**src/rtl/rtr_opc_credit_tracker.sv**
```systemverilog
// Credit counters per (output port, packet class) pair, producing flat
// credit-available / buffer-empty / sticky-error flag vectors for the flags mux.
module rtr_opc_credit_cell #(
  parameter int buffer_size = 8,
  localparam int cnt_width = $clog2(buffer_size + 1)
) (
  input  logic clk,
  input  logic reset,
  input  logic dec,
  input  logic inc,
  output logic avail,
  output logic empty,
  output logic error
);
  localparam logic [cnt_width-1:0] full_cnt = cnt_width'(buffer_size);
  localparam logic [cnt_width-1:0] one_cnt  = cnt_width'(1);

  logic [cnt_width-1:0] cnt;

  // Simultaneous send and return cancel; out-of-range moves saturate and latch error.
  always_ff @(posedge clk or posedge reset) begin
    if (reset) begin
      cnt   <= full_cnt;
      error <= 1'b0;
    end else if (dec && !inc) begin
      if (cnt == '0) error <= 1'b1;
      else           cnt   <= cnt - one_cnt;
    end else if (inc && !dec) begin
      if (cnt == full_cnt) error <= 1'b1;
      else                 cnt   <= cnt + one_cnt;
    end
  end

  assign avail = (cnt != '0);
  assign empty = (cnt == full_cnt);
endmodule

module rtr_opc_credit_tracker #(
  parameter int num_message_classes  = 2,
  parameter int num_resource_classes = 2,
  parameter int num_ports            = 5,
  parameter int buffer_size          = 8,
  localparam int num_packet_classes  = num_message_classes * num_resource_classes,
  localparam int num_pairs           = num_ports * num_packet_classes
) (
  input  logic                          clk,
  input  logic                          reset,
  input  logic                          send_valid,
  input  logic [0:num_ports-1]          send_op,
  input  logic [0:num_packet_classes-1] send_opc,
  input  logic [0:num_pairs-1]          cred_op_opc,
  output logic [0:num_pairs-1]          cred_avail_op_opc,
  output logic [0:num_pairs-1]          empty_op_opc,
  output logic [0:num_pairs-1]          error_op_opc
);
  // Flat index = op*num_packet_classes + opc; bit 0 is port 0, class 0.
  for (genvar op = 0; op < num_ports; op++) begin : g_op
    for (genvar opc = 0; opc < num_packet_classes; opc++) begin : g_opc
      localparam int idx = op * num_packet_classes + opc;
      logic dec;
      assign dec = send_valid & send_op[op] & send_opc[opc];

      rtr_opc_credit_cell #(.buffer_size(buffer_size)) u_cell (
        .clk   (clk),
        .reset (reset),
        .dec   (dec),
        .inc   (cred_op_opc[idx]),
        .avail (cred_avail_op_opc[idx]),
        .empty (empty_op_opc[idx]),
        .error (error_op_opc[idx])
      );
    end
  end
endmodule

```
**config.mk**
```make
export PLATFORM = ihp-sg13g2
export DESIGN_NAME = rtr_opc_credit_tracker
export DESIGN_NICKNAME = d
export VERILOG_FILES = /design/src/rtl/rtr_opc_credit_tracker.sv
export SDC_FILE = /design/constraint.sdc
export NUM_CORES = 1
export LEC_CHECK = 0
export ABC_AREA = 1
export BUFFER_PORTS_ARGS = -buffer_cell sg13g2_buf_1
export CORE_MARGIN = 25
export CORE_UTILIZATION = 40
export DETAILED_ROUTE_END_ITERATION = 16
export PLACE_DENSITY = 0.66
export SYNTH_ARGS = -nofsm -noshare
export SYNTH_HDL_FRONTEND = slang
export SYNTH_SLANG_ARGS = --single-unit
export TNS_END_PERCENT = 5
```
**constraint.sdc**
```tcl
create_clock -name clk -period 4.8 [get_ports clk]
set_clock_uncertainty 0.2 [all_clocks]
set_input_delay 0.48 -clock clk [delete_from_list [all_inputs] [get_ports clk]]
set_output_delay 0.48 -clock clk [all_outputs]
set_load 0.02 [all_outputs]
```
==> summary.md, run 1 <==
| Metric | Value |
|---|---|
| CTS Hold Bufs | `0` |
| Critical Path RT | `between 4 and 5 ns` |
| Worst path max stage delay | `0.24 ns` |
| Fin Setup TNS | `0 ns` |
| Global Route Usage Sum | `0.0553` |
| Vias in the first global route | `slightly above 5000` |
| Fmax | `between 500 and 600 MHz` |
| Worst vdd ir | `about 7600 uV` |
| TritonCTS Buffers | `17` |
| Int Pwr | `2.62 mW` |
| Grt Metal4 use | `0.000819` |
| Crit path top cell by count | `buf_1` |
| GR peak layer | `Metal2` |
| Metal2 Use GR | `0.130` |
| Worst Setup Path Type | `in2async` |
| Starting Density | `0.411` |
| Violated checks | `fanout limit` |
| Max Cap Viol | `0` |
| Post-synthesis instance total | `between 800 and 900` |
| Vias/cell | `5.57` |
| Die width | `220 um` |
| DRC Markers | `0` |
| WL per Instance | `~22 um` |
| Largest net degree at the start of global routing | `17` |
| CTS max path bufs | `2` |
| Worst setup margin | `between 2 and 3 ns` |
| CTS Sinks | `100` |
| Setup violators final | `0` |
| Fin crit share | `0.376` |
| Row Count | `44` |
| Max-fanout violation count | `1` |
| Depth of the worst register-to-register path | `9` |
| Final instance area | `~0.013 mm2` |
| Initial antenna violation count | `0` |
| Fin nets | `roughly 930` |
| Clk pin slew, worst setup/hold paths | `0.03 ns` |
| Synth area leaders | `dfrbpq_1 (42%), xnor2_1 (11%), nand2_1 (8.6%), nand3_1 (5.2%), o21ai_1 (4.2%)` |
| Total routed wirelength | `19600 um` |
| Routed Antenna Nets | `0` |
| Least-Margin Pin Slew | `slightly below 0.3 ns` |
| Number of I/O port buffers | `around 90` |
| WP buf/inv | `7` |
| Ant. Diodes | `0` |
| Combinational Power Share | `0.299` |
| Share of layout cells above drive strength 1 | `0.111` |
| Root buf cell | `buf_8` |
| HPWL Detailed | `15800 um` |
| # resized after CTS | `0` |
| # Taps | `0` |
| Unrepaired setup endpoints after global routing | `false` |
| Tot Pwr | `approximately 3.7 mW` |
| DRT Pass-1 Iters | `4` |
| Status | `complete, but fails checks` |
| GR Overflow Total | `0` |
| Yosys cell types | `25` |
| Worst hold path type | `reg2reg` |
| Leading area contributor after synthesis | `dfrbpq_1` |
| CP max stage cell | `buf_1` |
| Crit path max-delay family | `buffers and inverters` |
| Post-CTS Setup Repair Bufs | `0` |
| RePlAce Congestion | `~0.53` |
| Leakage | `a little over 1000 nW` |
| Clock share of power | `0.207` |
| P&R area growth vs syn | `9.43%` |
| Avg Synthesized Cell Area | `between 10 and 15 um2` |
| Max transition margin | `0.883` |
| YS warnings | `1` |
| Hold Fails Final Rpt | `0` |
| Net switching power | `between 1 and 1.5 mW` |
| Via Count | `5032` |
| Sw Ratio | `0.288` |
| Placed Area | `~0.012 mm2` |
| CP max FO | `8` |
| Worst Path Arrival | `1.73 ns` |
| Worst setup SP type | `input port` |
| Cell Pwr Density | `roughly 290 mW/mm2` |
| H-tree levels | `4` |
| DP Worst Slack | `between 2 and 3 ns` |
| Seq/Total Area, Yosys | `0.423` |
| Fillers | `between 1500 and 2000` |
| Vert. Die Dim | `approximately 220 um` |
| Cell-by-cell trace of the critical path | `buf_1 > inv_1 > buf_1 > buf_1 > buf_1 > buf_1 > buf_1` |
| Skew-Pair Late Insertion Delay | `around 0.3 ns` |
| Starting DRT DRC Count | `approximately 220` |
| Seq cells post-synth | `100` |
| Global-route wire length before repair | `a little over 30000 um` |
| Fin. max-slew vios | `0` |
| Post-Syn Area | `approximately 0.012 mm2` |
| Critical Path End Type | `async pin` |
| CORE AREA | `between 0.02 and 0.03 mm2` |
| Yosys top cell area share | `0.423` |
| Seq pwr share | `0.494` |
| Critical path depth | `7` |
| CTS tree | `done` |
| Metal3 usage | `0.0938` |
| Hold path depth | `1` |
| Tmin final | `between 1.5 and 2 ns` |
| I/O pin total | `between 90 and 100` |
| Die area | `slightly below 0.05 mm2` |
| Syn_nets | `~860` |
==> metal layers <==
layer	share of wire	wire, um
Metal4	0.013	250
Metal2	0.52	10200
Metal5	0.00077	15
Metal3	0.46	9080
==> metrics by stage <==
step,std cells,hold slack (ns),util
after floorplan,830,0.0601,-
after global placement,874,0.0695,0.421
after detailed placement,874,0.0733,0.421
after CTS,903,0.0816,0.450
after global routing,903,0.0913,0.450
final,903,0.0763,0.450
==> kinds of logic after synthesis <==
group | Yosys count | share of synthesized area
flops | 100 | 0.423
compound gates | 80 | 0.0639
buf+inv | 155 | 0.0889
xor+xnor | 97 | 0.122
simple gates | 398 | 0.303
==> sequential cells by signal, summed over array words and instances (netlist names) <==
register                 count
g_op.g_opc.u_cell.error     20
g_op.g_opc.u_cell.cnt       80
==> layout by cell type (no fill, tap or decap), drive strengths merged <==
master	instances
nor3	20
nor2b	30
nand4	5
nor2	41
inv	104
o21ai	54
buf	124
nand2b	51
a21oi	25
dfrbpq	100
xor2	9
nand3	67
nand2	177
nand3b	7
xnor2	88
a21o	1
==> synth_stat cells, drive strengths merged <==
master and n:
nand4 5, nand3 67, nand3b 7, nor3 20, xor2 9, a21o 1
inv 92, xnor2 88, nand2b 51, dfrbpq 100, a21oi 25, buf 63
nor2b 30, nand2 177, nor2 41, o21ai 54
==> final timing paths <==
path                                                             from                                         end  slack, ns
max                                                             reset   g_op[2].g_opc[2].u_cell.error$_DFFE_PP0P_       2.99
min                         g_op[2].g_opc[3].u_cell.error$_DFFE_PP0P_   g_op[2].g_opc[3].u_cell.error$_DFFE_PP0P_       0.08
max reg2reg                g_op[4].g_opc[0].u_cell.cnt[1]$_DFFE_PP0P_  g_op[4].g_opc[0].u_cell.cnt[3]$_DFFE_PP1P_       3.49
min reg2reg                 g_op[2].g_opc[3].u_cell.error$_DFFE_PP0P_   g_op[2].g_opc[3].u_cell.error$_DFFE_PP0P_       0.08
max in group clk           g_op[2].g_opc[2].u_cell.cnt[0]$_DFFE_PP0P_                            empty_op_opc[10]       3.05
min in group asynchronous                                       reset  g_op[2].g_opc[0].u_cell.cnt[1]$_DFFE_PP0P_       0.28
==> cell type report <==
class	instances	area [um2]	area share
multi-input cells	575	5660	0.446
flip-flops and latches	100	4900	0.386
repair buffers	107	777	0.0612
clock buffers	17	749	0.0591
inverters	92	532	0.0419
clock inverters	12	65.3	0.00515
==> power groups by stage <==
stage	logic, mW	registers (mW)	clock network (mW)
final	1.10	1.82	0.760
after global routing	1.24	1.85	0.809
after CTS	1.11	1.82	0.778
after detailed placement	1.10	1.83	0
after global placement	1.08	1.83	0
after floorplan	0.937	1.79	0
(Power assumes the default switching activity.)
==> run 2, diff against run 1 <==
--- a/config.mk
+++ b/config.mk
@@ -10,7 +10,7 @@
 export CORE_MARGIN = 25
 export CORE_UTILIZATION = 40
 export DETAILED_ROUTE_END_ITERATION = 16
-export PLACE_DENSITY = 0.66
+export PLACE_DENSITY = 0.69
 export SYNTH_ARGS = -nofsm -noshare
 export SYNTH_HDL_FRONTEND = slang
 export SYNTH_SLANG_ARGS = --single-unit
==> constraint.sdc (replaced) <==
create_clock -name clk -period 1.6 [get_ports clk]
set_clock_uncertainty 0.2 [all_clocks]
set_input_delay 0.16 -clock clk [delete_from_list [all_inputs] [get_ports clk]]
set_output_delay 0.16 -clock clk [all_outputs]
set_load 0.02 [all_outputs]
==> summary.md, run 2 (same netlist as run 1, synthesis figures left out) <==
| Metric | Value |
|---|---|
| Metal2 Routed Length | `10900 um (was 10200 um)` |
| Vias in the first global route | `5110 (was 5082)` |
| Placed Area | `0.0121 mm2 (was 0.0119 mm2)` |
| Global Route Usage Sum | `0.0563 (was 0.0553)` |
| Leakage | `1020 nW (was 1030 nW)` |
| Worst Setup Path Type | `reg2out (was in2async)` |
| Hold_sp | `cred_op_opc[0] (was g_op[2].g_opc[3].u_cell.error$_DFFE_PP0P_)` |
| Fin. max-slew vios | `0 (unchanged)` |
| Cell Pwr Density | `851 mW/mm2 (was 290 mW/mm2)` |
| Worst reg2reg startpoint | `g_op[0].g_opc[3].u_cell.cnt[1]$_DFFE_PP0P_ (was g_op[4].g_opc[0].u_cell.cnt[1]$_DFFE_PP0P_)` |
| Fmax | `about 700 MHz` |
| Largest register FFs | `80 (unchanged)` |
| Total routed wirelength | `19900 um (was 19600 um)` |
| CTS max path bufs | `2 (unchanged)` |
| Worst Path Arrival | `1.04 ns (was 1.73 ns)` |
| WL Metal3 | `8820 um (was 9080 um)` |
| Critical Path RT | `1.24 ns (was 4.72 ns)` |
| Fin crit share | `0.876` |
| Setup violators final | `0 (unchanged)` |
| Layout Cells excl Fill | `929 (was 903)` |
| Max Cap Viol | `0 (unchanged)` |
| Initial antenna violation count | `0 (unchanged)` |
| Worst setup SP type | `flop (was input port)` |
| Least-Margin Pin Slew | `0.253 ns (was 0.294 ns)` |
| Starting Density | `0.411 (unchanged)` |
| Routed length on Metal4 | `128 um (was 250 um)` |
| CP endpoint | `cred_avail_op_opc[3] (was g_op[2].g_opc[2].u_cell.error$_DFFE_PP0P_)` |
| Global-route wire length before repair | `31700 um (was 30900 um)` |
| Largest net degree at the start of global routing | `17 (unchanged)` |
| Die area | `0.0485 mm2 (unchanged)` |
| Fillers | `1671 (was 1715)` |
| Placed insts | `892 (was 874)` |
| Routed Antenna Nets | `0 (unchanged)` |
| CORE AREA | `0.0282 mm2 (unchanged)` |
| # Taps | `0 (unchanged)` |
| Skew-Pair Late Insertion Delay | `0.30 ns (about the same)` |
| I/O pin total | `92 (unchanged)` |
| Worst hold path type | `in2reg (was reg2reg)` |
| Worst vdd ir | `13200 uV (was 7590 uV)` |
| Worst Setup SP | `g_op[0].g_opc[3].u_cell.cnt[1]$_DFFE_PP0P_ (was reset)` |
| Violated checks | `fanout limit (unchanged)` |
| Vias/cell | `5.41 (was 5.57)` |
| DRT Pass-1 Iters | `4 (unchanged)` |
| Fin nets | `951 (was 925)` |
| Hold path depth | `5 (was 1)` |
| Most common cell after layout, fill and taps aside | `nand2_1 (unchanged)` |
| Share of layout cells above drive strength 1 | `0.117 (was 0.111)` |
| CTS tree | `done (unchanged)` |
| Biggest register | `g_op.g_opc.u_cell.cnt (unchanged)` |
| TritonCTS Buffers | `17 (unchanged)` |
| Row Count | `44 (unchanged)` |
| Final instance area | `0.0130 mm2 (was 0.0127 mm2)` |
| Status | `complete, but fails checks (unchanged)` |
| CTS Sinks | `100 (unchanged)` |
| Max-fanout violation count | `1 (unchanged)` |
| RePlAce Congestion | `0.529 (was 0.525)` |
| Multi-input gate area | `0.00566 mm2 (about the same)` |
| R2R Path End | `g_op[0].g_opc[3].u_cell.cnt[3]$_DFFE_PP1P_ (was g_op[4].g_opc[0].u_cell.cnt[3]$_DFFE_PP1P_)` |
| Root buf cell | `buf_8 (unchanged)` |
| HPWL Detailed | `16200 um (was 15800 um)` |
| Depth of the worst register-to-register path | `9 (unchanged)` |
| GR Overflow Total | `0 (unchanged)` |
| Cell-by-cell trace of the critical path | `inv_1 > nand3b_1 > nand2b_1 > buf_1 (was buf_1 > inv_1 > buf_1 > buf_1 > buf_1 > buf_1 > buf_1)` |
| Vert. Die Dim | `220 um (unchanged)` |
| Fin Setup TNS | `0 ns (unchanged)` |
| Max transition margin | `0.899 (was 0.883)` |
| Tot Pwr | `11.1 mW (was 3.68 mW)` |
| Clk pin slew, worst setup/hold paths | `0.03 ns (about the same)` |
| Top sig layer | `Metal4 (was Metal5)` |
| Register area | `0.00490 mm2 (unchanged)` |
| Unrepaired setup endpoints after global routing | `false (unchanged)` |
| Critical Path End Type | `primary output (was async pin)` |
| Die width | `220 um (unchanged)` |
| Core Util, Final | `0.462 (was 0.450)` |
| DRC Markers | `0 (unchanged)` |
| Leading cell types in the layout, fill and taps excluded | `nand2_1 (137), buf_1 (118), dfrbpq_1 (100), xnor2_1 (88), inv_1 (86) (was nand2_1 (137), buf_1 (107), dfrbpq_1 (100), xnor2_1 (88), inv_1 (87))` |
| CP max stage cell | `nand3b_1 (was buf_1)` |
| Worst path max stage delay | `0.20 ns (was 0.24 ns)` |
| Via Count | `5026 (was 5032)` |
| CP max FO | `4 (was 8)` |
| Reg2reg setup slack | `0.29 ns (was 3.49 ns)` |
| Hold Fails Final Rpt | `0 (unchanged)` |
| P&R area growth vs syn | `12.3% (was 9.43%)` |
| Tmin final | `approximately 1.4 ns` |
| Number of I/O port buffers | `91 (unchanged)` |
| H-tree levels | `4 (unchanged)` |
| Ant. Diodes | `0 (unchanged)` |
| Biggest regs | `g_op.g_opc.u_cell.cnt (80), g_op.g_opc.u_cell.error (20) (unchanged)` |
| WL per Instance | `21.4 um (was 21.7 um)` |
| Starting DRT DRC Count | `208 (was 221)` |
==> run 2: cell count changes in the layout (fill, tap and decap cells not counted), moves of 2 or more <==
cell	delta
buf_1	+11
buf_8	+2
dlygate4sd3_1	+8
buf_2	+2
buf_4	+3
==> run 2: how the worst min path moves through the flow <==
stage | end | slack, ns
2_1_floorplan | g_op[4].g_opc[3].u_cell.cnt[2]$_DFFE_PP0P_ | 0.06
5_1_grt | g_op[1].g_opc[1].u_cell.error$_DFFE_PP0P_ | 0.02
4_1_cts | g_op[0].g_opc[0].u_cell.error$_DFFE_PP0P_ | 0.008
3_3_place_gp | g_op[4].g_opc[3].u_cell.cnt[2]$_DFFE_PP0P_ | 0.07
6_report | g_op[0].g_opc[0].u_cell.error$_DFFE_PP0P_ | 0.03
3_5_place_dp | g_op[0].g_opc[0].u_cell.error$_DFFE_PP0P_ | 0.07
==> run 2: repair_timing <==
| item | CTS | global route |
|---|---|---|
| hold buffers | 8 | 0 |
| setup endpoints to repair | 0 | 1 |
| setup buffers | 0 | 0 |
| endpoints found under the hold margin | 12 | 0 |
| gates resized for setup | 0 | 1 |
==> run 2: area by class of cell <==
type                            instances  area share
Multi-Input combinational cell        575       0.435
Sequential cell                       100       0.377
Timing Repair Buffer                  133      0.0843
Clock buffer                           17      0.0576
Inverter                               92      0.0410
Clock inverter                         12     0.00502
==> run 2: power breakdown <==
part	internal (mW)	switching [mW]
Sequential	4.89	0.565
Clock	1.52	0.758
Combinational	1.47	1.86
==> run 2: layer usage <==
metal / global-route usage / up-vias
Metal2: 0.135 / 2157
Metal1: - / 2833
Metal4: 0 / 0
Metal3: 0.0941 / 36
Metal5: 0 / -
==> run 2: critical path: cells and delay by family (launching register included) <==
family | cells | cell delay (ns)
DFF | 1 | 0.17
buffers and inverters | 2 | 0.23
and+or+nand+nor | 2 | 0.35
==> run 2: stage by stage <==
step | setup WS, ns | hold slack (ns)
2_1_floorplan | 0.158 | 0.0601
3_3_place_gp | 0.0508 | 0.0704
3_5_place_dp | 0.0327 | 0.0721
4_1_cts | 0.0913 | 0.00791
5_1_grt | 0.0858 | 0.0242
6_report | 0.198 | 0.0270
==> run 3, diff against run 2 <==
--- a/config.mk
+++ b/config.mk
@@ -10,6 +10,7 @@
 export CORE_MARGIN = 25
 export CORE_UTILIZATION = 40
 export DETAILED_ROUTE_END_ITERATION = 16
+export GPL_TIMING_DRIVEN = 0
 export PLACE_DENSITY = 0.69
 export SYNTH_ARGS = -nofsm -noshare
 export SYNTH_HDL_FRONTEND = slang
==> summary.md, run 3 (same netlist as run 1, synthesis figures left out) <==
| Metric | Value |
|---|---|
| Fillers | `1681 (was 1671)` |
| Worst Setup SP | `g_op[4].g_opc[1].u_cell.cnt[0]$_DFFE_PP0P_ (was g_op[0].g_opc[3].u_cell.cnt[1]$_DFFE_PP0P_)` |
| WL per Instance | `20.9 um (was 21.4 um)` |
| Hold_sp | `cred_op_opc[14] (was cred_op_opc[0])` |
| Global Route Usage Sum | `0.0579 (was 0.0563)` |
| Routed length on Metal4 | `243 um (was 128 um)` |
| Worst Setup Path Type | `reg2out (unchanged)` |
| Global-route wire length before repair | `32800 um (was 31700 um)` |
| I/O pin total | `92 (unchanged)` |
| CTS tree | `done (unchanged)` |
| HPWL Detailed | `16400 um (was 16200 um)` |
| Reg2reg setup slack | `0.33 ns (was 0.29 ns)` |
| Worst reg2reg startpoint | `g_op[4].g_opc[0].u_cell.cnt[0]$_DFFE_PP0P_ (was g_op[0].g_opc[3].u_cell.cnt[1]$_DFFE_PP0P_)` |
| Hold Fails Final Rpt | `0 (unchanged)` |
| Largest net degree at the start of global routing | `17 (unchanged)` |
| Violated checks | `fanout limit (unchanged)` |
| GR Overflow Total | `0 (unchanged)` |
| Row Count | `44 (unchanged)` |
| Root buf cell | `buf_8 (unchanged)` |
| Max-fanout violation count | `1 (unchanged)` |
| Fmax | `680 MHz (was 713 MHz)` |
| DRC Markers | `0 (unchanged)` |
| Most common cell after layout, fill and taps aside | `buf_1 (was nand2_1)` |
| Routed Antenna Nets | `0 (unchanged)` |
| Max transition margin | `0.894 (was 0.899)` |
| Ant. Diodes | `0 (unchanged)` |
| Clk pin slew, worst setup/hold paths | `0.03 ns (about the same)` |
| Total routed wirelength | `20400 um (was 19900 um)` |
| TritonCTS Buffers | `17 (unchanged)` |
| Initial antenna violation count | `0 (unchanged)` |
| Via Count | `5211 (was 5026)` |
| # Taps | `0 (unchanged)` |
| Tmin final | `1.47 ns (was 1.40 ns)` |
| Max Cap Viol | `0 (unchanged)` |
| Vias/cell | `5.33 (was 5.41)` |
| Number of I/O port buffers | `90 (was 91)` |
| Post-CTS Setup Repair Bufs | `0 (unchanged)` |
| Leakage | `999 nW (was 1020 nW)` |
| Worst Path Arrival | `1.11 ns (was 1.04 ns)` |
| Fin nets | `1000 (was 951)` |
| CORE AREA | `0.0282 mm2 (unchanged)` |
| RePlAce Congestion | `0.523 (was 0.529)` |
| Vias in the first global route | `5326 (was 5110)` |
| Starting DRT DRC Count | `180 (was 208)` |
| Vert. Die Dim | `220 um (unchanged)` |
| DRT Pass-1 Iters | `4 (unchanged)` |
| WL Metal3 | `9000 um (was 8820 um)` |
| Leading cell types in the layout, fill and taps excluded | `buf_1 (167), nand2_1 (137), dfrbpq_1 (100), xnor2_1 (88), inv_1 (86) (was nand2_1 (137), buf_1 (118), dfrbpq_1 (100), xnor2_1 (88), inv_1 (86))` |
| P&R area growth vs syn | `15.6% (was 12.3%)` |
| Die width | `220 um (unchanged)` |
| Cell Pwr Density | `839 mW/mm2 (was 851 mW/mm2)` |
| Starting Density | `0.411 (unchanged)` |
| Worst hold path type | `in2reg (unchanged)` |
| Share of layout cells above drive strength 1 | `0.108 (was 0.117)` |
| Final instance area | `0.0134 mm2 (was 0.0130 mm2)` |
| Critical Path RT | `1.24 ns (about the same)` |
| Worst vdd ir | `9560 uV (was 13200 uV)` |
| Placed Area | `0.0124 mm2 (was 0.0121 mm2)` |
| CTS Sinks | `100 (unchanged)` |
| Least-Margin Pin Slew | `0.265 ns (was 0.253 ns)` |
| Critical Path End Type | `primary output (unchanged)` |
| Worst setup SP type | `flop (unchanged)` |
| Fin. max-slew vios | `0 (unchanged)` |
| Biggest regs | `g_op.g_opc.u_cell.cnt (80), g_op.g_opc.u_cell.error (20) (unchanged)` |
| Core Util, Final | `0.475 (was 0.462)` |
| Biggest register | `g_op.g_opc.u_cell.cnt (unchanged)` |
| Largest register FFs | `80 (unchanged)` |
| CP max FO | `4 (unchanged)` |
| H-tree levels | `4 (unchanged)` |
| CTS max path bufs | `2 (unchanged)` |
| Fin crit share | `0.919 (was 0.876)` |
| Setup violators final | `0 (unchanged)` |
| Skew-Pair Late Insertion Delay | `0.30 ns (about the same)` |
| Status | `complete, but fails checks (unchanged)` |
| Metal2 Routed Length | `11200 um (was 10900 um)` |
| Die area | `0.0485 mm2 (unchanged)` |
| Unrepaired setup endpoints after global routing | `false (unchanged)` |
run 3: area by class of cell:
class,count,area (um2),share of cell area
inverter,92,533,0.0398
timing repair buffer,119,973,0.0726
multi-input combinational,575,5670,0.424
clock inverter,12,65.3,0.00488
clock buffer,17,749,0.0560
buffer,63,499,0.0373
sequential,100,4900,0.366
run 3: stage by stage:
step | worst slack (ns) | setup TNS, ns | hold slack, ns | total power, mW | instances
2_1_floorplan | 0.158 | 0 | 0.0601 | 8.16 | 830
3_3_place_gp | -0.367 | -32.55 | 0.0695 | 8.84 | 920
3_5_place_dp | 0.0393 | 0 | 0.0721 | 8.97 | 937
4_1_cts | 0.101 | 0 | 0.000508 | 11.3 | 978
5_1_grt | 0.0389 | 0 | 0.0213 | 11.9 | 978
6_report | 0.130 | 0 | 0.0133 | 11.2 | 978
run 3: what timing repair did:
| action | 4_1_cts | 5_1_grt |
|---|---|---|
| setup endpoints to repair | 0 | 2 |
| hold endpoints to repair | 17 | 0 |
| gates resized for setup | 0 | 2 |
| hold buffers | 12 | 0 |
run 3: worst max-delay path, stage by stage (launching register included):
cell and delay, ns:
dfrbpq_1 0.21, nor3_1 0.24, nor2b_1 0.16, buf_1 0.07, buf_1 0.12
run 3: final timing paths:
kind	endpoint	depth (start not counted)
hold reg to reg	g_op[2].g_opc[3].u_cell.error$_DFFE_PP0P_	1
max in group asynchronous	g_op[4].g_opc[3].u_cell.cnt[2]$_DFFE_PP0P_	6
hold / removal	g_op[3].g_opc[2].u_cell.error$_DFFE_PP0P_	5
setup reg to reg	g_op[4].g_opc[0].u_cell.cnt[3]$_DFFE_PP1P_	8
setup / recovery	empty_op_opc[17]	4
min in group asynchronous	g_op[3].g_opc[3].u_cell.cnt[3]$_DFFE_PP1P_	3
run 3: layer usage:
| layer | global-route usage | vias to the layer above | part of all wire |
|---|---|---|---|
| Metal5 | 0 | - | 0 |
| Metal4 | 0 | 0 | 0.012 |
| Metal3 | 0.0941 | 40 | 0.44 |
| Metal2 | 0.142 | 2242 | 0.55 |
| Metal1 | - | 2929 | - |
run 3: report_power, final:
group / internal, mW / switching [mW]
clock: 1.52 / 0.769
sequential: 4.89 / 0.556
combinational: 1.57 / 1.92
